**src/rtl/mips_trace_buffer_pkg.sv**
```systemverilog
// Shared debug package for the MIPS trace buffer.
// Holds the state encoding, capture mode constants and the opcode field slice.
package mips_dbg_pkg;

    typedef enum logic [1:0] {
        ST_IDLE   = 2'd0,
        ST_RUN    = 2'd1,
        ST_FROZEN = 2'd2
    } state_e;

    localparam logic [1:0] MODE_WRAP = 2'd0;
    localparam logic [1:0] MODE_STOP = 2'd1;
    localparam logic [1:0] MODE_TRIG = 2'd2;

    localparam int OP_HI = 31;
    localparam int OP_LO = 26;

    // Mode 3 is reserved and behaves like wrap.
    function automatic logic [1:0] norm_mode(input logic [1:0] m);
        return (m == 2'd3) ? MODE_WRAP : m;
    endfunction

endpackage

```
**src/rtl/mips_trace_buffer_if.sv**
```systemverilog
// Drain port of the trace buffer: valid/ready stream of {seq, pc, ir}.
// master = trace buffer (drives data/valid), slave = consumer (drives ready).
interface mips_trace_buffer_if #(
    parameter int DATA_W = 32,
    parameter int SEQ_W  = 16
) ();

    logic              out_valid;
    logic              out_ready;
    logic [DATA_W-1:0] out_pc;
    logic [DATA_W-1:0] out_ir;
    logic [SEQ_W-1:0]  out_seq;

    modport master (
        output out_valid,
        output out_pc,
        output out_ir,
        output out_seq,
        input  out_ready
    );

    modport slave (
        input  out_valid,
        input  out_pc,
        input  out_ir,
        input  out_seq,
        output out_ready
    );

endinterface

```
**src/rtl/mips_trace_buffer_trace_mem.sv**
```systemverilog
// Trace storage: DEPTH x W register array.
// Ports: clk, we/waddr/wdata (synchronous write), raddr/rdata (async read).
module trace_mem #(
    parameter int DEPTH = 16,
    parameter int W     = 80,
    parameter int AW    = $clog2(DEPTH)
) (
    input  logic          clk,
    input  logic          we,
    input  logic [AW-1:0] waddr,
    input  logic [W-1:0]  wdata,
    input  logic [AW-1:0] raddr,
    output logic [W-1:0]  rdata
);

    logic [W-1:0] mem_q [DEPTH];

    always_ff @(posedge clk) begin
        if (we) begin
            mem_q[waddr] <= wdata;
        end
    end

    assign rdata = mem_q[raddr];

endmodule

```
**src/rtl/mips_trace_buffer.sv**
```systemverilog
// Instruction-trace capture buffer for the single-cycle MIPS core.
// Ports: clk, rst (sync, active-low), en/mode/trig_op capture control,
// valid_in/pc_in/ir_in retire sample, dbg drain stream, count/overflow/
// triggered/frozen status.
module mips_trace_buffer
    import mips_dbg_pkg::*;
#(
    parameter int DATA_W    = 32,
    parameter int DEPTH     = 16,
    parameter int SEQ_W     = 16,
    parameter int POST_TRIG = 8
) (
    input  logic                     clk,
    input  logic                     rst,
    input  logic                     en,
    input  logic [1:0]               mode,
    input  logic [5:0]               trig_op,
    input  logic                     valid_in,
    input  logic [DATA_W-1:0]        pc_in,
    input  logic [DATA_W-1:0]        ir_in,
    mips_trace_buffer_if.master      dbg,
    output logic [$clog2(DEPTH):0]   count,
    output logic                     overflow,
    output logic                     triggered,
    output logic                     frozen
);

    localparam int AW    = $clog2(DEPTH);
    localparam int CNT_W = AW + 1;
    localparam int ENT_W = SEQ_W + 2 * DATA_W;

    localparam logic [CNT_W-1:0] FULL = CNT_W'(DEPTH);
    localparam logic [CNT_W-1:0] PT   = CNT_W'(POST_TRIG);

    state_e             state_q, state_d;
    logic [AW-1:0]      wr_ptr_q, wr_ptr_d;
    logic [AW-1:0]      rd_ptr_q, rd_ptr_d;
    logic [CNT_W-1:0]   count_q, count_d;
    logic [SEQ_W-1:0]   seq_q, seq_d;
    logic               overflow_q, overflow_d;
    logic               triggered_q, triggered_d;
    logic [CNT_W-1:0]   post_cnt_q, post_cnt_d;
    logic [1:0]         mode_q, mode_d;
    logic [5:0]         trig_op_q, trig_op_d;

    logic               we;
    logic               is_trig;
    logic [ENT_W-1:0]   rd_data;

    assign is_trig = (ir_in[OP_HI:OP_LO] == trig_op_q);

    always_comb begin
        state_d     = state_q;
        wr_ptr_d    = wr_ptr_q;
        rd_ptr_d    = rd_ptr_q;
        count_d     = count_q;
        seq_d       = seq_q;
        overflow_d  = overflow_q;
        triggered_d = triggered_q;
        post_cnt_d  = post_cnt_q;
        mode_d      = mode_q;
        trig_op_d   = trig_op_q;
        we          = 1'b0;

        unique case (state_q)
            ST_IDLE: begin
                if (en) begin
                    state_d     = ST_RUN;
                    wr_ptr_d    = '0;
                    rd_ptr_d    = '0;
                    count_d     = '0;
                    seq_d       = '0;
                    overflow_d  = 1'b0;
                    triggered_d = 1'b0;
                    post_cnt_d  = '0;
                    mode_d      = norm_mode(mode);
                    trig_op_d   = trig_op;
                end
            end

            ST_RUN: begin
                if (!en) begin
                    state_d = ST_FROZEN;
                end else if (valid_in) begin
                    we       = 1'b1;
                    wr_ptr_d = wr_ptr_q + AW'(1);
                    seq_d    = seq_q + SEQ_W'(1);

                    if (mode_q == MODE_STOP) begin
                        count_d = count_q + CNT_W'(1);
                        if (count_q == FULL - CNT_W'(1)) begin
                            state_d = ST_FROZEN;
                        end
                    end else if (count_q == FULL) begin
                        // Full in wrap/trigger mode: drop the oldest.
                        rd_ptr_d   = rd_ptr_q + AW'(1);
                        overflow_d = 1'b1;
                    end else begin
                        count_d = count_q + CNT_W'(1);
                    end

                    // Only stores count toward the post-trigger window.
                    if (mode_q == MODE_TRIG) begin
                        if (triggered_q) begin
                            post_cnt_d = post_cnt_q + CNT_W'(1);
                            if (post_cnt_q == PT - CNT_W'(1)) begin
                                state_d = ST_FROZEN;
                            end
                        end else if (is_trig) begin
                            triggered_d = 1'b1;
                            if (PT == '0) begin
                                state_d = ST_FROZEN;
                            end
                        end
                    end
                end
            end

            ST_FROZEN: begin
                if (count_q == '0) begin
                    state_d = ST_IDLE;
                end else if (dbg.out_ready) begin
                    rd_ptr_d = rd_ptr_q + AW'(1);
                    count_d  = count_q - CNT_W'(1);
                    if (count_q == CNT_W'(1)) begin
                        state_d = ST_IDLE;
                    end
                end
            end

            default: begin
                state_d = ST_IDLE;
            end
        endcase
    end

    always_ff @(posedge clk) begin
        if (!rst) begin
            state_q     <= ST_IDLE;
            wr_ptr_q    <= '0;
            rd_ptr_q    <= '0;
            count_q     <= '0;
            seq_q       <= '0;
            overflow_q  <= 1'b0;
            triggered_q <= 1'b0;
            post_cnt_q  <= '0;
            mode_q      <= MODE_WRAP;
            trig_op_q   <= '0;
        end else begin
            state_q     <= state_d;
            wr_ptr_q    <= wr_ptr_d;
            rd_ptr_q    <= rd_ptr_d;
            count_q     <= count_d;
            seq_q       <= seq_d;
            overflow_q  <= overflow_d;
            triggered_q <= triggered_d;
            post_cnt_q  <= post_cnt_d;
            mode_q      <= mode_d;
            trig_op_q   <= trig_op_d;
        end
    end

    trace_mem #(
        .DEPTH (DEPTH),
        .W     (ENT_W)
    ) u_mem (
        .clk   (clk),
        .we    (we),
        .waddr (wr_ptr_q),
        .wdata ({seq_q, pc_in, ir_in}),
        .raddr (rd_ptr_q),
        .rdata (rd_data)
    );

    assign {dbg.out_seq, dbg.out_pc, dbg.out_ir} = rd_data;

    assign frozen        = (state_q == ST_FROZEN);
    assign dbg.out_valid = frozen && (count_q != '0);
    assign count         = count_q;
    assign overflow      = overflow_q;
    assign triggered     = triggered_q;

endmodule
```
**src/flat_wrapper.sv**
```systemverilog
// flat-port wrapper written by rule: the top's interface ports become plain ports
module mips_trace_buffer_flat import mips_dbg_pkg::*;
#(
    parameter int DATA_W    = 32,
    parameter int DEPTH     = 16,
    parameter int SEQ_W     = 16,
    parameter int POST_TRIG = 8
)
  (clk, rst, en, mode, trig_op, valid_in, pc_in, ir_in, count, overflow, triggered, frozen, dbg_out_valid, dbg_out_pc, dbg_out_ir, dbg_out_seq, dbg_out_ready);
  mips_trace_buffer_if #(.DATA_W(DATA_W), .SEQ_W(SEQ_W)) dbg_i ();
  input  logic clk;
  input  logic rst;
  input  logic en;
  input  logic [1:0] mode;
  input  logic [5:0] trig_op;
  input  logic valid_in;
  input  logic [DATA_W-1:0] pc_in;
  input  logic [DATA_W-1:0] ir_in;
  output logic [$clog2(DEPTH):0] count;
  output logic overflow;
  output logic triggered;
  output logic frozen;
  output wire logic [$bits(dbg_i.out_valid)-1:0] dbg_out_valid;
  output wire logic [$bits(dbg_i.out_pc)-1:0] dbg_out_pc;
  output wire logic [$bits(dbg_i.out_ir)-1:0] dbg_out_ir;
  output wire logic [$bits(dbg_i.out_seq)-1:0] dbg_out_seq;
  input wire logic [$bits(dbg_i.out_ready)-1:0] dbg_out_ready;
  assign dbg_out_valid = dbg_i.out_valid;
  assign dbg_out_pc = dbg_i.out_pc;
  assign dbg_out_ir = dbg_i.out_ir;
  assign dbg_out_seq = dbg_i.out_seq;
  assign dbg_i.out_ready = dbg_out_ready;
  mips_trace_buffer #(.DATA_W(DATA_W), .DEPTH(DEPTH), .SEQ_W(SEQ_W), .POST_TRIG(POST_TRIG)) u_core (.clk(clk), .rst(rst), .en(en), .mode(mode), .trig_op(trig_op), .valid_in(valid_in), .pc_in(pc_in), .ir_in(ir_in), .dbg(dbg_i), .count(count), .overflow(overflow), .triggered(triggered), .frozen(frozen));
endmodule
```
**config.mk**
```make
export PLATFORM = ihp-sg13g2
export DESIGN_NAME = mips_trace_buffer_flat
export DESIGN_NICKNAME = d
export VERILOG_FILES = /design/src/rtl/mips_trace_buffer_pkg.sv /design/src/rtl/mips_trace_buffer_if.sv /design/src/rtl/mips_trace_buffer_trace_mem.sv /design/src/rtl/mips_trace_buffer.sv /design/src/flat_wrapper.sv
export SDC_FILE = /design/constraint.sdc
export NUM_CORES = 1
export LEC_CHECK = 0
export BUFFER_PORTS_ARGS = -buffer_cell sg13g2_buf_1
export CORE_MARGIN = 18
export CORE_UTILIZATION = 40
export CTS_BUF_LIST = sg13g2_buf_8
export DETAILED_ROUTE_END_ITERATION = 16
export PLACE_DENSITY_LB_ADDON = 0.25
export RECOVER_POWER = 25
export SETUP_SLACK_MARGIN = 0.2
export SLEW_MARGIN = 20
export SYNTH_ARGS = -nofsm -noshare
export SYNTH_HDL_FRONTEND = slang
export SYNTH_SLANG_ARGS = --single-unit
```
**constraint.sdc**
```tcl
create_clock -name clk -period 1.8 [get_ports clk]
set_input_delay 0.18 -clock clk [delete_from_list [all_inputs] [get_ports clk]]
set_output_delay 0.18 -clock clk [all_outputs]
set_load 0.1 [all_outputs]
```
**ihp-sg13g2_excerpts/config.mk**
```make
# Some lines of ihp-sg13g2/config.mk
# A value set with ?= is a default, which the design's own settings replace.
export DONT_USE_CELLS += \
sg13g2_lgcp_1 \
sg13g2_sighold \
sg13g2_slgcp_1 \
sg13g2_dfrbp_2
export MIN_ROUTING_LAYER    ?= Metal2
export MAX_ROUTING_LAYER    ?= Metal5
```
**ihp-sg13g2_excerpts/tech.lef**
```lef
# Some lines of ihp-sg13g2/lef/sg13g2_tech.lef
LAYER Metal1
  TYPE ROUTING ;
  DIRECTION HORIZONTAL ;
  PITCH 0.42 ;
  WIDTH 0.16 ;
END Metal1
LAYER Metal2
  TYPE ROUTING ;
  DIRECTION VERTICAL ;
  PITCH 0.48 ;
  WIDTH 0.20 ;
END Metal2
LAYER Metal3
  TYPE ROUTING ;
  DIRECTION HORIZONTAL ;
  PITCH 0.42 ;
  WIDTH 0.20 ;
END Metal3
LAYER Metal4
  TYPE ROUTING ;
  DIRECTION VERTICAL ;
  PITCH 0.48 ;
  WIDTH 0.20 ;
END Metal4
LAYER Metal5
  TYPE ROUTING ;
  DIRECTION HORIZONTAL ;
  PITCH 0.42 ;
  WIDTH 0.20 ;
END Metal5
# Some lines of ihp-sg13g2/lef/sg13g2_stdcell.lef
SITE CoreSite
  CLASS CORE ;
  SIZE 0.48 BY 3.78 ;
END CoreSite
```
**ihp-sg13g2_excerpts/setRC.tcl**
```tcl
# Some lines of ihp-sg13g2/setRC.tcl
# kohm/um and pF/um, for estimates until the routed wires are extracted.
set_layer_rc -layer Metal2 -resistance 2.53519E-03 -capacitance 1.69121E-04
set_layer_rc -layer Metal3 -resistance 1.54329E-03 -capacitance 1.82832E-04
set_layer_rc -layer Metal4 -resistance 6.31424E-04 -capacitance 1.66454E-04
set_layer_rc -layer Metal5 -resistance 6.84051E-04 -capacitance 8.57431E-05
set_wire_rc -signal -resistance 2.07259E-03 -capacitance 1.73072E-04
set_wire_rc -clock -resistance 2.48603E-03 -capacitance 1.44812E-04
```
**ihp-sg13g2_excerpts/cells.lib**
```liberty
/* An excerpt, not the whole library; the values are those that the flow read. Cells: for some kinds
   of gate, the type with the most instances after synthesis (run 1). Some cells of the worst setup
   path after layout (run 1) are included. Some of that path's arcs have their delay table, with
   only the index points near the path's slews and loads. Of an arc's conditions, only those that
   set its delay on the path are kept. The other tables are samples, cut to their first index
   points. Other cells, attributes and tables are omitted. */
/* ihp-sg13g2/lib/sg13g2_stdcell_typ_1p20V_25C.lib */
library (sg13g2_stdcell_typ_1p20V_25C) {
  delay_model : table_lookup;
  capacitive_load_unit (1,pf);
  leakage_power_unit : "1pW";
  time_unit : "1ns";
  voltage_unit : "1V";
  nom_temperature : 25;
  nom_voltage : 1.2;
  operating_conditions (sg13g2_stdcell_typ_1p20V_25C) {
    process : 1;
    temperature : 25;
    voltage : 1.2;
  }
  lu_table_template (TIMING_DELAY_7x7ds1) {
    variable_1 : input_net_transition;
    variable_2 : total_output_net_capacitance;
  }
  power_lut_template (passive_POWER_7x1ds1) {
    variable_1 : input_transition_time;
  }
  cell (sg13g2_a21oi_1) {
    area : 9.072;
    cell_leakage_power : 114.477;
    pin (Y) {
      direction : "output";
      function : "!((A1*A2)+B1)";
    }
    pin (A1) {
      direction : "input";
      capacitance : 0.00301392;
      rise_capacitance : 0.00298592;
      fall_capacitance : 0.00304192;
    }
    pin (A2) {
      direction : "input";
      capacitance : 0.00304949;
      rise_capacitance : 0.00309582;
      fall_capacitance : 0.00300316;
    }
    pin (B1) {
      direction : "input";
      capacitance : 0.00287829;
      rise_capacitance : 0.0029488;
      fall_capacitance : 0.00280779;
    }
  }
  cell (sg13g2_buf_1) {
    area : 7.2576;
    cell_leakage_power : 110.317;
    pin (X) {
      direction : "output";
      function : "A";
    }
    pin (A) {
      direction : "input";
      capacitance : 0.00226339;
      rise_capacitance : 0.00229273;
      fall_capacitance : 0.00223405;
    }
  }
  cell (sg13g2_buf_2) {
    area : 9.072;
    pin (X) {
      direction : "output";
      function : "A";
      timing () {
        related_pin : "A";
        timing_sense : positive_unate;
        timing_type : combinational;
        cell_rise (TIMING_DELAY_7x7ds1) {
          index_1 ("0.0186, 0.0966, 0.174");
          index_2 ("0.001, 0.0468, 0.078");
          values ( \
            "0.0560683, 0.126202, 0.169967", \
            "0.0935084, 0.164723, 0.20844", \
            "0.117733, 0.190429, 0.234213" \
          );
        }
      }
    }
    pin (A) {
      direction : "input";
      capacitance : 0.00261926;
      rise_capacitance : 0.002663;
      fall_capacitance : 0.00257552;
    }
  }
  cell (sg13g2_buf_8) {
    area : 23.5872;
    pin (X) {
      direction : "output";
      function : "A";
      timing () {
        related_pin : "A";
        timing_sense : positive_unate;
        timing_type : combinational;
        cell_rise (TIMING_DELAY_7x7ds1) {
          index_1 ("0.0186, 0.0966, 0.174");
          index_2 ("0.001, 0.1872, 0.312");
          values ( \
            "0.0558704, 0.128711, 0.172578", \
            "0.0936785, 0.167695, 0.211413", \
            "0.118276, 0.194256, 0.23788" \
          );
        }
      }
    }
    pin (A) {
      direction : "input";
      capacitance : 0.00856578;
      rise_capacitance : 0.00870885;
      fall_capacitance : 0.00842272;
    }
  }
  cell (sg13g2_dfrbpq_1) {
    area : 48.9888;
    cell_leakage_power : 510.516;
    pin (Q) {
      direction : "output";
      function : "IQ";
    }
    pin (CLK) {
      direction : "input";
      capacitance : 0.00276968;
      rise_capacitance : 0.00296935;
      fall_capacitance : 0.00253673;
      internal_power () {
        rise_power (passive_POWER_7x1ds1) {
          index_1 ("0.0186, 0.0966, 0.174");
          values ( \
            "0.0110468, 0.0106605, 0.0106869" \
          );
        }
      }
    }
    pin (D) {
      direction : "input";
      capacitance : 0.00141962;
      rise_capacitance : 0.00140953;
      fall_capacitance : 0.00142972;
    }
    pin (RESET_B) {
      direction : "input";
      capacitance : 0.00508666;
      rise_capacitance : 0.00509659;
      fall_capacitance : 0.00507838;
    }
    ff (IQ,IQN) {
      clear : "RESET_B'";
      clocked_on : "CLK";
      next_state : "D";
    }
  }
  cell (sg13g2_dfrbpq_2) {
    area : 50.8032;
    pin (Q) {
      direction : "output";
      function : "IQ";
      timing () {
        related_pin : "CLK";
        timing_sense : non_unate;
        timing_type : rising_edge;
        cell_rise (TIMING_DELAY_7x7ds1) {
          index_1 ("0.0186, 0.0966");
          index_2 ("0.001, 0.0468, 0.078");
          values ( \
            "0.167479, 0.239245, 0.282804", \
            "0.205028, 0.276785, 0.320311" \
          );
        }
      }
    }
    pin (CLK) {
      direction : "input";
      capacitance : 0.00277906;
      rise_capacitance : 0.00297907;
      fall_capacitance : 0.00254571;
    }
    pin (D) {
      direction : "input";
      capacitance : 0.00142328;
      rise_capacitance : 0.00141333;
      fall_capacitance : 0.00143324;
    }
    pin (RESET_B) {
      direction : "input";
      capacitance : 0.00513072;
      rise_capacitance : 0.00514108;
      fall_capacitance : 0.00512209;
    }
    ff (IQ,IQN) {
      clear : "RESET_B'";
      clocked_on : "CLK";
      next_state : "D";
    }
  }
  cell (sg13g2_mux2_1) {
    area : 18.144;
    cell_leakage_power : 246.339;
    pin (X) {
      direction : "output";
      function : "(!S*A0)+(S*A1)";
    }
    pin (A0) {
      direction : "input";
      capacitance : 0.00278055;
      rise_capacitance : 0.00282301;
      fall_capacitance : 0.00273808;
    }
    pin (A1) {
      direction : "input";
      capacitance : 0.00288461;
      rise_capacitance : 0.0029269;
      fall_capacitance : 0.00284232;
    }
    pin (S) {
      direction : "input";
      capacitance : 0.00505031;
      rise_capacitance : 0.00509659;
      fall_capacitance : 0.00500403;
    }
  }
  cell (sg13g2_mux4_1) {
    area : 38.1024;
    pin (X) {
      direction : "output";
      function : "(A0*(!S0*!S1))+(A1*(S0*!S1))+(A2*(!S0*S1))+(A3*(S0*S1))";
      timing () {
        related_pin : "S0";
        timing_sense : negative_unate;
        timing_type : combinational;
        when : "(A2 * !A3 * S1)";
        cell_fall (TIMING_DELAY_7x7ds1) {
          index_1 ("0.0186, 0.0966");
          index_2 ("0.001, 0.0234");
          values ( \
            "0.194835, 0.275779", \
            "0.234428, 0.315231" \
          );
        }
      }
    }
    pin (A0) {
      direction : "input";
      capacitance : 0.0027824;
      rise_capacitance : 0.00282588;
      fall_capacitance : 0.00273892;
    }
    pin (A1) {
      direction : "input";
      capacitance : 0.00275974;
      rise_capacitance : 0.00280055;
      fall_capacitance : 0.00271894;
    }
    pin (A2) {
      direction : "input";
      capacitance : 0.00278105;
      rise_capacitance : 0.0028228;
      fall_capacitance : 0.0027393;
    }
    pin (A3) {
      direction : "input";
      capacitance : 0.00284281;
      rise_capacitance : 0.00288339;
      fall_capacitance : 0.00280222;
    }
    pin (S0) {
      direction : "input";
      capacitance : 0.00824878;
      rise_capacitance : 0.00983066;
      fall_capacitance : 0.0066669;
    }
    pin (S1) {
      direction : "input";
      capacitance : 0.00501805;
      rise_capacitance : 0.0050733;
      fall_capacitance : 0.0049628;
    }
  }
}
```
* The excerpt's cells in the synthesized netlist (run 1) *
cells by type
  library cell      number  area (µm²)
  dfrbpq_1          1,330   65,155.1
  mux2_1            1,295   23,496.5
  mux4_1            389     14,821.8
  buf_1             231     1,676.5
  buf_8             110     2,594.6
  buf_2             63      571.5
  a21oi_1           40      362.9
  other types (30)  313     4,020.6
  all cells         3,771   112,699.5

* Cell delays on the worst setup path of the routed design (run 1) *
Extracted parasitics: loads include the wires, and delays are computed at the effective capacitance, not at the whole load.

start of the path
  path type = register to output
  clock arrival at the launching flip-flop = 0.5000 ns

arc by arc
  library cell  pins    edge in and out  input wire delay (ns)  slew at the input (ns)  fanout  load (pF)  arc delay (ns)
  dfrbpq_2      CLK->Q  rise->rise       0.0000                 0.0319                  2       0.0403     0.2346
  buf_16        A->X    rise->rise       0.0016                 0.0920                  6       0.0787     0.1060
  buf_16        A->X    rise->rise       0.0032                 0.0355                  7       0.1151     0.0833
  buf_2         A->X    rise->rise       0.0003                 0.0417                  1       0.0112     0.0827
  buf_8         A->X    rise->rise       0.0001                 0.0343                  2       0.0239     0.0724
  mux4_1        S0->X   rise->fall       0.0003                 0.0255                  1       0.0089     0.2270
  mux4_1        A1->X   fall->fall       0.0001                 0.0549                  1       0.0727     0.3702
  buf_16        A->X    fall->fall       0.0052                 0.2388                  1       0.1046     0.1585

at the end point
  arrival = 1.8477 ns
  required time = 1.6200 ns
  path slack = -0.2277 ns

==> results of run 1 <==
-- power by group --
part	internal [mW]	switching, mW
Sequential	40.7	0.187
Combinational	2.68	3.16
Clock	9.15	7.66
-- area by class of cell --
| type | instances | area (sq um) | area share [%] |
|---|---|---|---|
| clock buffers | 223 | 5260 | 3.854 |
| flip-flops and latches | 1330 | 65170 | 47.75 |
| inverters | 14 | 78.02 | 0.05716 |
| multi-input cells | 1972 | 41130 | 30.14 |
| clock inverters | 3 | 21.77 | 0.01595 |
| tie cells | 1330 | 9653 | 7.072 |
| repair buffers | 993 | 15170 | 11.12 |
-- sequential cells by signal, summed over array words and instances, names as in the netlist, named ones only --
register,flops
u_core.mode_q,2
u_core.triggered,1
u_core.trig_op_q,6
u_core.wr_ptr_q,4
u_core.post_cnt_q,5
u_core.state_q,2
u_core.rd_ptr_q,4
u_core.overflow,1
u_core.count,5
u_core.seq_q,16
u_core.u_mem.mem_q,1280
-- worst register-to-register path, delay by kind of cell (launching register included) --
family                 cells  stage delay [ns]
multiplexers               1             0.16
AND/OR/NAND/NOR            4             0.63
buffers and inverters      4             0.71
flip-flops                 1             0.22
-- layer usage --
| layer | routed length [microns] | vias to the layer above | global-route usage [%] |
|---|---|---|---|
| Metal5 | 37 | - | 0 |
| Metal2 | 110700 | 15730 | 19.02 |
| Metal1 | - | 18290 | - |
| Metal4 | 1147 | 4 | 0.02810 |
| Metal3 | 98640 | 186 | 14.44 |
-- path summary, 6_finish.rpt --
kind                            slack (ns)  cells after the start               from                         to
worst max register to register       -0.05                      9  u_core.state_q[0]   u_core.u_mem.mem_q[0][7]
worst min register to register        0.31                      2    u_core.overflow            u_core.overflow
worst max-delay path                 -0.23                      7           register             dbg_out_ir[31]
worst min-delay path                  0.13                      2          ir_in[31]  u_core.u_mem.mem_q[7][31]
-- kinds of logic (layout without fill, tap and decap cells) --
logic type             count (synthesis)  after routing  share of synthesized area, %
AO/OA/AOI/OAI                         81             81                        0.6809
XOR/XNOR                              17             17                        0.2190
buffers and inverters                468           1233                         5.667
flip-flops                          1330           1330                         57.81
multiplexers                        1684           1684                         34.00
other                                  1           1330                      0.006440
AND/OR/NAND/NOR                      190            190                         1.613
-- cells in the final DEF (no fill, tap or decap), types with 7 or more instances in the layout --
master         synthesis  routed
tiehi                  1    1330
dfrbpq_1            1330    1324
mux2_1              1295    1295
buf_1                231     426
buf_8                110     397
mux4_1               389     389
buf_2                 63     134
buf_16                24      93
buf_4                 26      92
dlygate4sd3_1          0      74
nand2_1               36      37
nor2_1                28      36
a21oi_1               40      35
o21ai_1               32      32
nand3_1               18      18
nand2b_1              16      16
inv_1                 13      15
nor2b_1               17      13
xor2_1                13      13
nand4_1               12      12
nor3_1                 9      11
nor4_1                 7       8
nand3b_1               7       7
-- through the flow --
stage	hold WS, ns	util (%)
5_1_grt	0.02649	48.63
2_1_floorplan	0.2878	-
4_1_cts	0.005930	47.81
3_5_place_dp	0.3040	44.67
6_report	0.1278	48.63
3_3_place_gp	0.2805	44.67
-- timing repair --
action / in CTS / in global routing
gates resized for setup: 253 / 181
setup endpoints to repair: 230 / 622
gates cloned: 0 / 0
hold endpoints to repair: 405 / 27
hold buffers: 72 / 2
setup buffers: 41 / 83
pin swaps: 10 / 19
==> out/qor.csv, run 1 <==
stage,metric,value,unit
power,Cell Pwr Density,465.3,nW/um^2
synthesis,register area share after synthesis,57.81,%
sta,Tightest Pin Transition,0.4833,ns
synthesis,Synth Instances,3771,
critical_path,"delay-heaviest family, CP",multiplexers,
critical_path,slowest cell delay on critical path,0.37,ns
synthesis,Synth area leader,dfrbpq_1,
power,total power,63.50,mW
clock_network,CTS sink count,1330,
clock_network,Root Driver,buf_8,
clock_network,Clock Pin Slew Worst Setup and Hold Paths,0.03,ns
place,Cells after DPL,5441,
synthesis,Syn Area/Cell,29.89,sq um
critical_path,startpoint class of the critical path,register,
sta,Worst Slack Setup Final,-0.2277,ns
synthesis,Synth top area share,57.81,%
floorplanning,die width,566.8,microns
grt,All-Layer GR Usage,8.280,%
final_layout,filler instances,14830,
critical_path,"Cell Chain, Critical Path","buf_16, buf_16, buf_2, buf_8, mux4_1, mux4_1, buf_16",
place,HPWL Detailed,152400,microns
detailed_routing,antenna-violating nets left,0,
critical_path,kind of critical path,register to output port,
floorplanning,Starting Density,40.15,%
clock_network,CTS buffer count,216,
detailed_routing,Vias,34210,
synthesis,Synth Register Bits,1330,
critical_path,cell mode on critical path,buf_16,
detailed_routing,Initial DRT Pass Iterations,5,
floorplanning,Core Footprint,280700,sq um
critical_path,"Max FO, Critical Path",7,
synthesis,Commonest cells post-synth,"dfrbpq_1 (1330), mux2_1 (1295), mux4_1 (389)",
sta,RSZ-0062 raised after global routing,true,
sta,Final Max Slew Viols,0,
run_status,status,finished with violations,
power,worst vdd ir,7.262,mV
grt,first-pass GRT wire length,308200,microns
floorplanning,row cnt,140,
floorplanning,Die H,566.8,microns
synthesis,Post-Syn Area,112700,sq um
synthesis,most common cell in the netlist,dfrbpq_1,
place,"worst slack, placed",-0.01077,ns
run_status,failing checks,"fanout limit, setup timing",
sta,Slew Limit Headroom,80.73,%
clock_network,clock latency on the worst-skew pair,0.51,ns
final_layout,fin area,136500,sq um
clock_network,H-tree Lvls,5,
grt,initial antenna violation count,1,
floorplanning,tap cells,0,
place,Buffers on Ports,165,
sta,Final Setup Violations,152,
critical_path,Crit. End Element,output port,
synthesis,yosys warns,1,
place,Post-DP Area,125400,sq um
sta,final hold violations,0,
synthesis,largest cells by area after synthesis,"dfrbpq_1 (58%), mux2_1 (21%), mux4_1 (13%), buf_8 (2.3%), buf_1 (1.5%)",
clock_network,CTS tree,built,
sta,Sum Neg Setup Slack,-12.00,ns
detailed_routing,drt via density,5.833,
clock_network,maximum buffer depth of the clock tree,4,
critical_path,"Data arrival, critical path",1.85,ns
final_layout,Diodes inserted,0,
run,maxcap violations,0,
sta,Clock Skew,0.02757,ns
final_layout,Area Growth Syn to Fin,21.11,%
final_layout,share of cells above drive strength 1,12.63,%
detailed_routing,post-detailed-routing wire length,210500,microns
place,GP Congestion,0.4673,
final_layout,fin cells,5865,
sta,max-fanout violation count,1,
critical_path,Critical-path top delay cell,mux4_1,
min_path,HP Class,input port to register,
critical_path,Crit path required time,1.62,ns
sta,final period utilization,112.7,%
synthesis,Main synth FF type,dfrbpq_1,
grt,pin count of the biggest net entering global routing,17,
detailed_routing,DRT iter0 DRCs,1196,
synthesis,Cell variety after synth,37,
critical_path,worst path buffer plus inverter count,5,
floorplanning,io pins,166,
power,leakage,10030,nW
detailed_routing,DR WL/cell,35.90,microns
floorplanning,Die ar.,321300,sq um
grt,total grt overflow,0,
sta,Tmin final,2.028,ns
detailed_routing,drc violations,0,
final_layout,layout net count,5934,
grt,number of global-route vias before repair,38340,
sta,f_max,493.2,MHz
(Power assumes the default switching activity.)
==> run 2, diff against run 1 <==
- CORE_UTILIZATION: 40 -> 50
==> run 2 against run 1 <==
  * The run still ends with fanout limit, setup timing unresolved
  * Sequential cell count did not move
  * Clock power barely moved
  * Core utilization rose by 12 points
  * Clock skew fell by 0.0097 ns
  * Non-clock buffer count fell by 23
  * Register-to-register slack got worse by 0.07 ns
  * Sequential power barely moved
  * Critical path type unchanged
  * Largest power group unchanged
==> out/qor.csv, run 2 (same netlist as run 1, synthesis figures left out) <==
stage,metric,value,unit,change
min_path,HP Class,input port to register,,unchanged
clock_network,Root Driver,buf_8,,unchanged
detailed_routing,DRT iter0 DRCs,1292,,was 1196
grt,total grt overflow,0,,unchanged
place,HPWL Detailed,147000,microns,was 152400 microns
run_status,status,finished with violations,,unchanged
final_layout,share of cells above drive strength 1,11.93,%,was 12.63%
clock_network,CTS sink count,1330,,unchanged
place,Post-DP Area,125400,sq um,about the same
final_layout,max reg flops,1280,,unchanged
run,maxcap violations,0,,unchanged
sta,Slew Limit Headroom,82.29,%,was 80.73%
run_status,failing checks,"fanout limit, setup timing",,unchanged
final_layout,most frequent cells in the layout,"tiehi (1330), dfrbpq_1 (1325), mux2_1 (1295)",,"was tiehi (1330), dfrbpq_1 (1324), mux2_1 (1295)"
final_layout,Largest regs,"u_core.u_mem.mem_q: 1280 flops, u_core.seq_q: 16 flops, u_core.trig_op_q: 6 flops",,unchanged
clock_network,maximum buffer depth of the clock tree,4,,unchanged
detailed_routing,Initial DRT Pass Iterations,4,,was 5
sta,final period utilization,108.7,%,was 112.7%
final_layout,fin area,135400,sq um,was 136500 sq um
detailed_routing,Vias,34430,,was 34210
critical_path,kind of critical path,register to output port,,unchanged
floorplanning,die width,510.8,microns,was 566.8 microns
grt,first-pass GRT wire length,300100,microns,was 308200 microns
power,Clk pwr share,26.4,%,was 26.5%
sta,f_max,511.0,MHz,was 493.2 MHz
detailed_routing,drt via density,5.893,,was 5.833
min_path,hold_sp,ir_in[26],,was ir_in[31]
detailed_routing,antenna-violating nets left,0,,unchanged
detailed_routing,DR WL/cell,34.45,microns,was 35.90 microns
detailed_routing,drc violations,0,,unchanged
floorplanning,Die ar.,260900,sq um,was 321300 sq um
power,cell internal pwr,52.25,mW,was 52.48 mW
floorplanning,tap cells,0,,unchanged
critical_path,worst flop-to-flop path startpoint,u_core.state_q[0],,unchanged
sta,Tmin final,1.957,ns,was 2.028 ns
power,sw frac,17.06,%,was 17.34%
grt,number of global-route vias before repair,38150,,was 38340
final_layout,"most common cell after layout, fill and taps aside",tiehi,,unchanged
clock_network,clock latency on the worst-skew pair,0.48,ns,was 0.51 ns
clock_network,CTS buffer count,216,,unchanged
critical_path,startpoint class of the critical path,register,,unchanged
place,GP Congestion,0.4774,,was 0.4673
sta,Hold WS,0.06607,ns,was 0.1278 ns
critical_path,Crit. End Element,output port,,unchanged
critical_path,Crit path required time,1.62,ns,about the same
floorplanning,io pins,166,,unchanged
floorplanning,Die H,510.8,microns,was 566.8 microns
final_layout,fin cells,5843,,was 5865
place,Cells after DPL,5436,,was 5441
power,net switching power,10.75,mW,was 11.01 mW
sta,Final Setup Violations,440,,was 152
sta,max-fanout violation count,1,,unchanged
power,worst vdd ir,11.50,mV,was 7.262 mV
sta,Tightest Pin Transition,0.4440,ns,was 0.4833 ns
detailed_routing,post-detailed-routing wire length,201300,microns,was 210500 microns
clock_network,CTS tree,built,,unchanged
sta,RSZ-0062 raised after global routing,true,,unchanged
grt,initial antenna violation count,1,,unchanged
grt,pin count of the biggest net entering global routing,17,,unchanged
floorplanning,row cnt,125,,was 140
power,Cell Pwr Density,465.3,nW/um^2,about the same
sta,Clock Skew,0.01782,ns,was 0.02757 ns
power,Flop pwr share,64.8,%,was 64.3%
final_layout,layout net count,5911,,was 5934
sta,final hold violations,0,,unchanged
final_layout,Area Growth Syn to Fin,20.16,%,was 21.11%
floorplanning,Core Footprint,224100,sq um,was 280700 sq um
sta,Final Max Slew Viols,0,,unchanged
sta,Worst Slack Setup Final,-0.1569,ns,was -0.2277 ns
clock_network,Clock Pin Slew Worst Setup and Hold Paths,0.04,ns,was 0.03 ns
critical_path,"Data arrival, critical path",1.78,ns,was 1.85 ns
critical_path,"Max FO, Critical Path",8,,was 7
clock_network,H-tree Lvls,5,,unchanged
place,Buffers on Ports,165,,unchanged
floorplanning,Starting Density,50.29,%,was 40.15%
final_layout,Top reg by flops,u_core.u_mem.mem_q,,unchanged
grt,All-Layer GR Usage,9.822,%,was 8.280%
power,Comb power frac,8.7,%,was 9.2%
power,leakage,6559,nW,was 10030 nW
## run 2: cell count changes in the layout (fill, tap and decap cells not counted), moves of 2 or more
cell	change
buf_2	-6
buf_16	-21
buf_4	-20
inv_1	-2
inv_2	+3
a21oi_1	+2
buf_8	+4
buf_1	+21
a21oi_2	-2
## run 2: path summary, 6_finish.rpt
kind,to,slack [ns],cells past startpoint
min,u_core.u_mem.mem_q[0][26],0.07,2
max reg2reg,u_core.u_mem.mem_q[4][44],-0.12,8
min reg2reg,u_core.trig_op_q[2],0.31,2
max,dbg_out_ir[5],-0.16,9
## run 2: power by group through the flow
| stage | Clock (mW) | Combinational [mW] | Sequential, mW |
|---|---|---|---|
| floorplan | 0 | 3.62 | 41.2 |
| global placement | 0 | 5.24 | 41.2 |
| detailed placement | 0 | 5.26 | 41.3 |
| CTS | 16.8 | 5.48 | 40.8 |
| global route | 17.8 | 5.83 | 40.9 |
| finish | 16.6 | 5.51 | 40.8 |
## run 2: final cells by class
cell class	instances	area, sq um
Fill cell	10380	88660
Sequential cell	1330	65160
Multi-Input combinational cell	1972	41130
Timing Repair Buffer	970	14110
Tie cell	1330	9653
Clock buffer	223	5260
Inverter	14	78.02
Clock inverter	3	21.77
Antenna cell	1	5.443
## run 2: timing repair
action | in CTS | in global routing
endpoints found under the setup margin | 207 | 645
setup buffers | 32 | 75
hold endpoints to repair | 256 | 4
gates cloned | 0 | 0
hold buffers | 71 | 2
pin swaps | 8 | 15
gates resized for setup | 232 | 115
## run 2: metal layers
layer | share of wire, % | global-route usage [%] | routed length [microns]
Metal5 | 0 | 0 | 0
Metal4 | 0.80 | 0.03483 | 1611
Metal3 | 47 | 16.98 | 93710
Metal2 | 53 | 22.75 | 106000
## run 2: metrics by stage
stage	power, mW	setup WS (ns)	TNS, ns	util (%)
4_1_cts	63.09	-0.2573	-15.03	59.92
2_1_floorplan	44.82	0.1953	0	-
3_3_place_gp	46.49	0.04068	0	55.96
5_1_grt	64.53	-0.3563	-140.44	60.43
3_5_place_dp	46.52	0.04514	0	55.96
6_report	63.00	-0.1569	-23.10	60.43
## run 2: worst max-delay path, stage by stage, from the launching register on
cell,delay [ns]
dfrbpq_2,0.24
buf_16,0.11
buf_8,0.08
buf_16,0.08
buf_16,0.08
mux4_1,0.22
mux2_1,0.14
nand2_2,0.04
o21ai_1,0.15
buf_8,0.16
==> run 3, diff against run 2 <==
- CORE_ASPECT_RATIO: unset -> 0.75
==> run 3 against run 2 <==
  * The flow still finishes with violations (fanout limit, setup timing)
  * Non-clock buffer count increased by 21
  * Via count is 0.35% higher
  * Cell count increased by 0.33%
  * Worst hold slack improved by 0.029 ns
  * Total power rose by 0.13%
  * Routed wire length increased by 1.7%
  * Worst setup slack got worse by 0.0062 ns
  * Global-route usage about the same
  * Critical endpoint is now dbg_out_ir[31]
  * Largest power group unchanged
==> out/qor.csv, run 3 (same netlist as run 1, synthesis figures left out) <==
stage,metric,value,unit,change
clock_network,CTS buffer count,216,,unchanged
sta,RSZ-0062 raised after global routing,true,,unchanged
place,HPWL Detailed,149700,microns,was 147000 microns
final_layout,most frequent cells in the layout,"tiehi (1330), dfrbpq_1 (1327), mux2_1 (1295)",,"was tiehi (1330), dfrbpq_1 (1325), mux2_1 (1295)"
run_status,status,finished with violations,,unchanged
detailed_routing,Initial DRT Pass Iterations,4,,unchanged
critical_path,Crit path required time,1.62,ns,about the same
critical_path,kind of critical path,register to output port,,unchanged
sta,Tightest Pin Transition,0.5075,ns,was 0.4440 ns
grt,number of global-route vias before repair,38700,,was 38150
run,maxcap violations,0,,unchanged
critical_path,"Max FO, Critical Path",8,,unchanged
place,Cells after DPL,5428,,was 5436
detailed_routing,antenna-violating nets left,0,,unchanged
sta,Worst Slack Setup Final,-0.1631,ns,was -0.1569 ns
power,Clk pwr share,26.3,%,was 26.4%
final_layout,Area Growth Syn to Fin,21.13,%,was 20.16%
power,net switching power,10.76,mW,was 10.75 mW
final_layout,Largest regs,"u_core.u_mem.mem_q: 1280 flops, u_core.seq_q: 16 flops, u_core.trig_op_q: 6 flops",,unchanged
final_layout,"most common cell after layout, fill and taps aside",tiehi,,unchanged
final_layout,fin util,61.06,%,was 60.43%
critical_path,Crit. End Element,output port,,unchanged
sta,Final Setup Violations,102,,was 440
detailed_routing,drt via density,5.895,,was 5.893
detailed_routing,Vias,34550,,was 34430
sta,Slew Limit Headroom,79.76,%,was 82.29%
floorplanning,io pins,166,,unchanged
critical_path,"Cell Chain, Critical Path","buf_16, buf_2, mux4_1, mux4_1, buf_16",,"was buf_16, buf_8, buf_16, buf_16, mux4_1, mux2_1, nand2_2, o21ai_1, buf_8"
power,cell internal pwr,52.32,mW,was 52.25 mW
critical_path,"Data arrival, critical path",1.78,ns,about the same
min_path,HP Class,input port to register,,unchanged
sta,Sum Neg Setup Slack,-7.218,ns,was -23.10 ns
place,"worst slack, placed",-0.001433,ns,was 0.04514 ns
critical_path,startpoint class of the critical path,register,,unchanged
critical_path,Critical-path top delay cell,mux4_1,,was dfrbpq_2
power,Cell Pwr Density,462.1,nW/um^2,was 465.3 nW/um^2
clock_network,CTS sink count,1330,,unchanged
floorplanning,Core Footprint,223600,sq um,was 224100 sq um
clock_network,clock latency on the worst-skew pair,0.50,ns,was 0.48 ns
detailed_routing,DR WL/cell,34.91,microns,was 34.45 microns
final_layout,Diodes inserted,0,,was 1
power,leakage,6492,nW,was 6559 nW
power,worst vdd ir,17.55,mV,was 11.50 mV
clock_network,Clock Pin Slew Worst Setup and Hold Paths,0.03,ns,was 0.04 ns
clock_network,maximum buffer depth of the clock tree,4,,unchanged
sta,Tmin final,1.963,ns,was 1.957 ns
detailed_routing,drc violations,0,,unchanged
floorplanning,Starting Density,50.41,%,was 50.29%
critical_path,"delay-heaviest family, CP",multiplexers,,was buffers and inverters
sta,max-fanout violation count,1,,unchanged
grt,All-Layer GR Usage,9.841,%,was 9.822%
place,GP Congestion,0.4678,,was 0.4774
power,Flop pwr share,64.8,%,about the same
place,Buffers on Ports,165,,unchanged
detailed_routing,post-detailed-routing wire length,204700,microns,was 201300 microns
power,Comb power frac,8.9,%,was 8.7%
grt,total grt overflow,0,,unchanged
clock_network,CTS tree,built,,unchanged
grt,initial antenna violation count,0,,was 1
grt,pin count of the biggest net entering global routing,17,,unchanged
final_layout,share of cells above drive strength 1,12.78,%,was 11.93%
sta,Final Max Slew Viols,0,,unchanged
critical_path,flop2flop setup slack,-0.03,ns,was -0.12 ns
sta,Clock Skew,0.03055,ns,was 0.01782 ns
floorplanning,row cnt,108,,was 125
final_layout,Top reg by flops,u_core.u_mem.mem_q,,unchanged
run_status,failing checks,"fanout limit, setup timing",,unchanged
final_layout,layout net count,5932,,was 5911
floorplanning,Die H,447.2,microns,was 510.8 microns
floorplanning,die width,584.2,microns,was 510.8 microns
sta,f_max,509.4,MHz,was 511.0 MHz
final_layout,max reg flops,1280,,unchanged
grt,first-pass GRT wire length,301800,microns,was 300100 microns
critical_path,worst path buffer plus inverter count,3,,was 5
sta,final period utilization,109.1,%,was 108.7%
sta,final hold violations,0,,unchanged
detailed_routing,DRT iter0 DRCs,1397,,was 1292
clock_network,H-tree Lvls,5,,unchanged
critical_path,slowest cell delay on critical path,0.34,ns,was 0.24 ns
power,sw frac,17.06,%,about the same
final_layout,fin cells,5862,,was 5843
floorplanning,Die ar.,261200,sq um,was 260900 sq um
floorplanning,tap cells,0,,unchanged
clock_network,Root Driver,buf_8,,unchanged
## run 3: changes by cell type in the layout (fill, tap and decap cells not counted), sizes merged
cell | previous run | this run
antennanp | 1 | 0
dlygate4sd3 | 73 | 76
dlygate4sd2 | 0 | 2
buf | 1120 | 1136
inv | 17 | 16
## run 3: final cells by class
class                   count  area (sq um)
multi-input cells        1972         41150
clock buffers             223          5260
inverters                  14         83.46
flip-flops and latches   1330         65160
tie cells                1330          9653
clock inverters             2         18.14
repair buffers            991         15190
fillers                 10220         87070
## run 3: worst paths after layout
path | to | depth (start not counted) | start
hold / removal | u_core.u_mem.mem_q[10][27] | 2 | ir_in[27]
hold reg to reg | u_core.overflow | 2 | u_core.overflow
setup / recovery | dbg_out_ir[31] | 5 | register
setup reg to reg | u_core.u_mem.mem_q[12][69] | 9 | u_core.state_q[0]
## run 3: per-stage QoR
stage / area, sq um / hold slack (ns) / power [mW]
2_1_floorplan: 122600 / 0.2878 / 44.82
3_3_place_gp: 125100 / 0.2857 / 46.53
3_5_place_dp: 125100 / 0.2843 / 46.55
4_1_cts: 133800 / 0.0006866 / 63.15
5_1_grt: 136500 / 0.01263 / 64.57
6_report: 136500 / 0.09525 / 63.09
## run 3: routing by layer
| metal | up-vias | GRT usage, % | routed length, microns |
|---|---|---|---|
| Metal3 | 208 | 17.94 | 100700 |
| Metal5 | - | 0 | 6 |
| Metal4 | 2 | 0 | 1243 |
| Metal1 | 18270 | - | - |
| Metal2 | 16070 | 21.70 | 102700 |
## run 3: power by group through the flow
stage          clock network, mW  registers, mW  logic (mW)
2_1_floorplan                  0           41.2        3.62
3_3_place_gp                   0           41.2        5.28
3_5_place_dp                   0           41.3        5.29
4_1_cts                     16.7           40.8        5.56
5_1_grt                     17.8           40.8        5.95
6_report                    16.6           40.8        5.62
## run 3: repair_timing
item | CTS | global route
hold buffers | 75 | 1
endpoints found under the setup margin | 575 | 1049
setup buffers | 50 | 83
pin swaps | 16 | 21
hold endpoints to repair | 311 | 1
gates resized for setup | 212 | 291
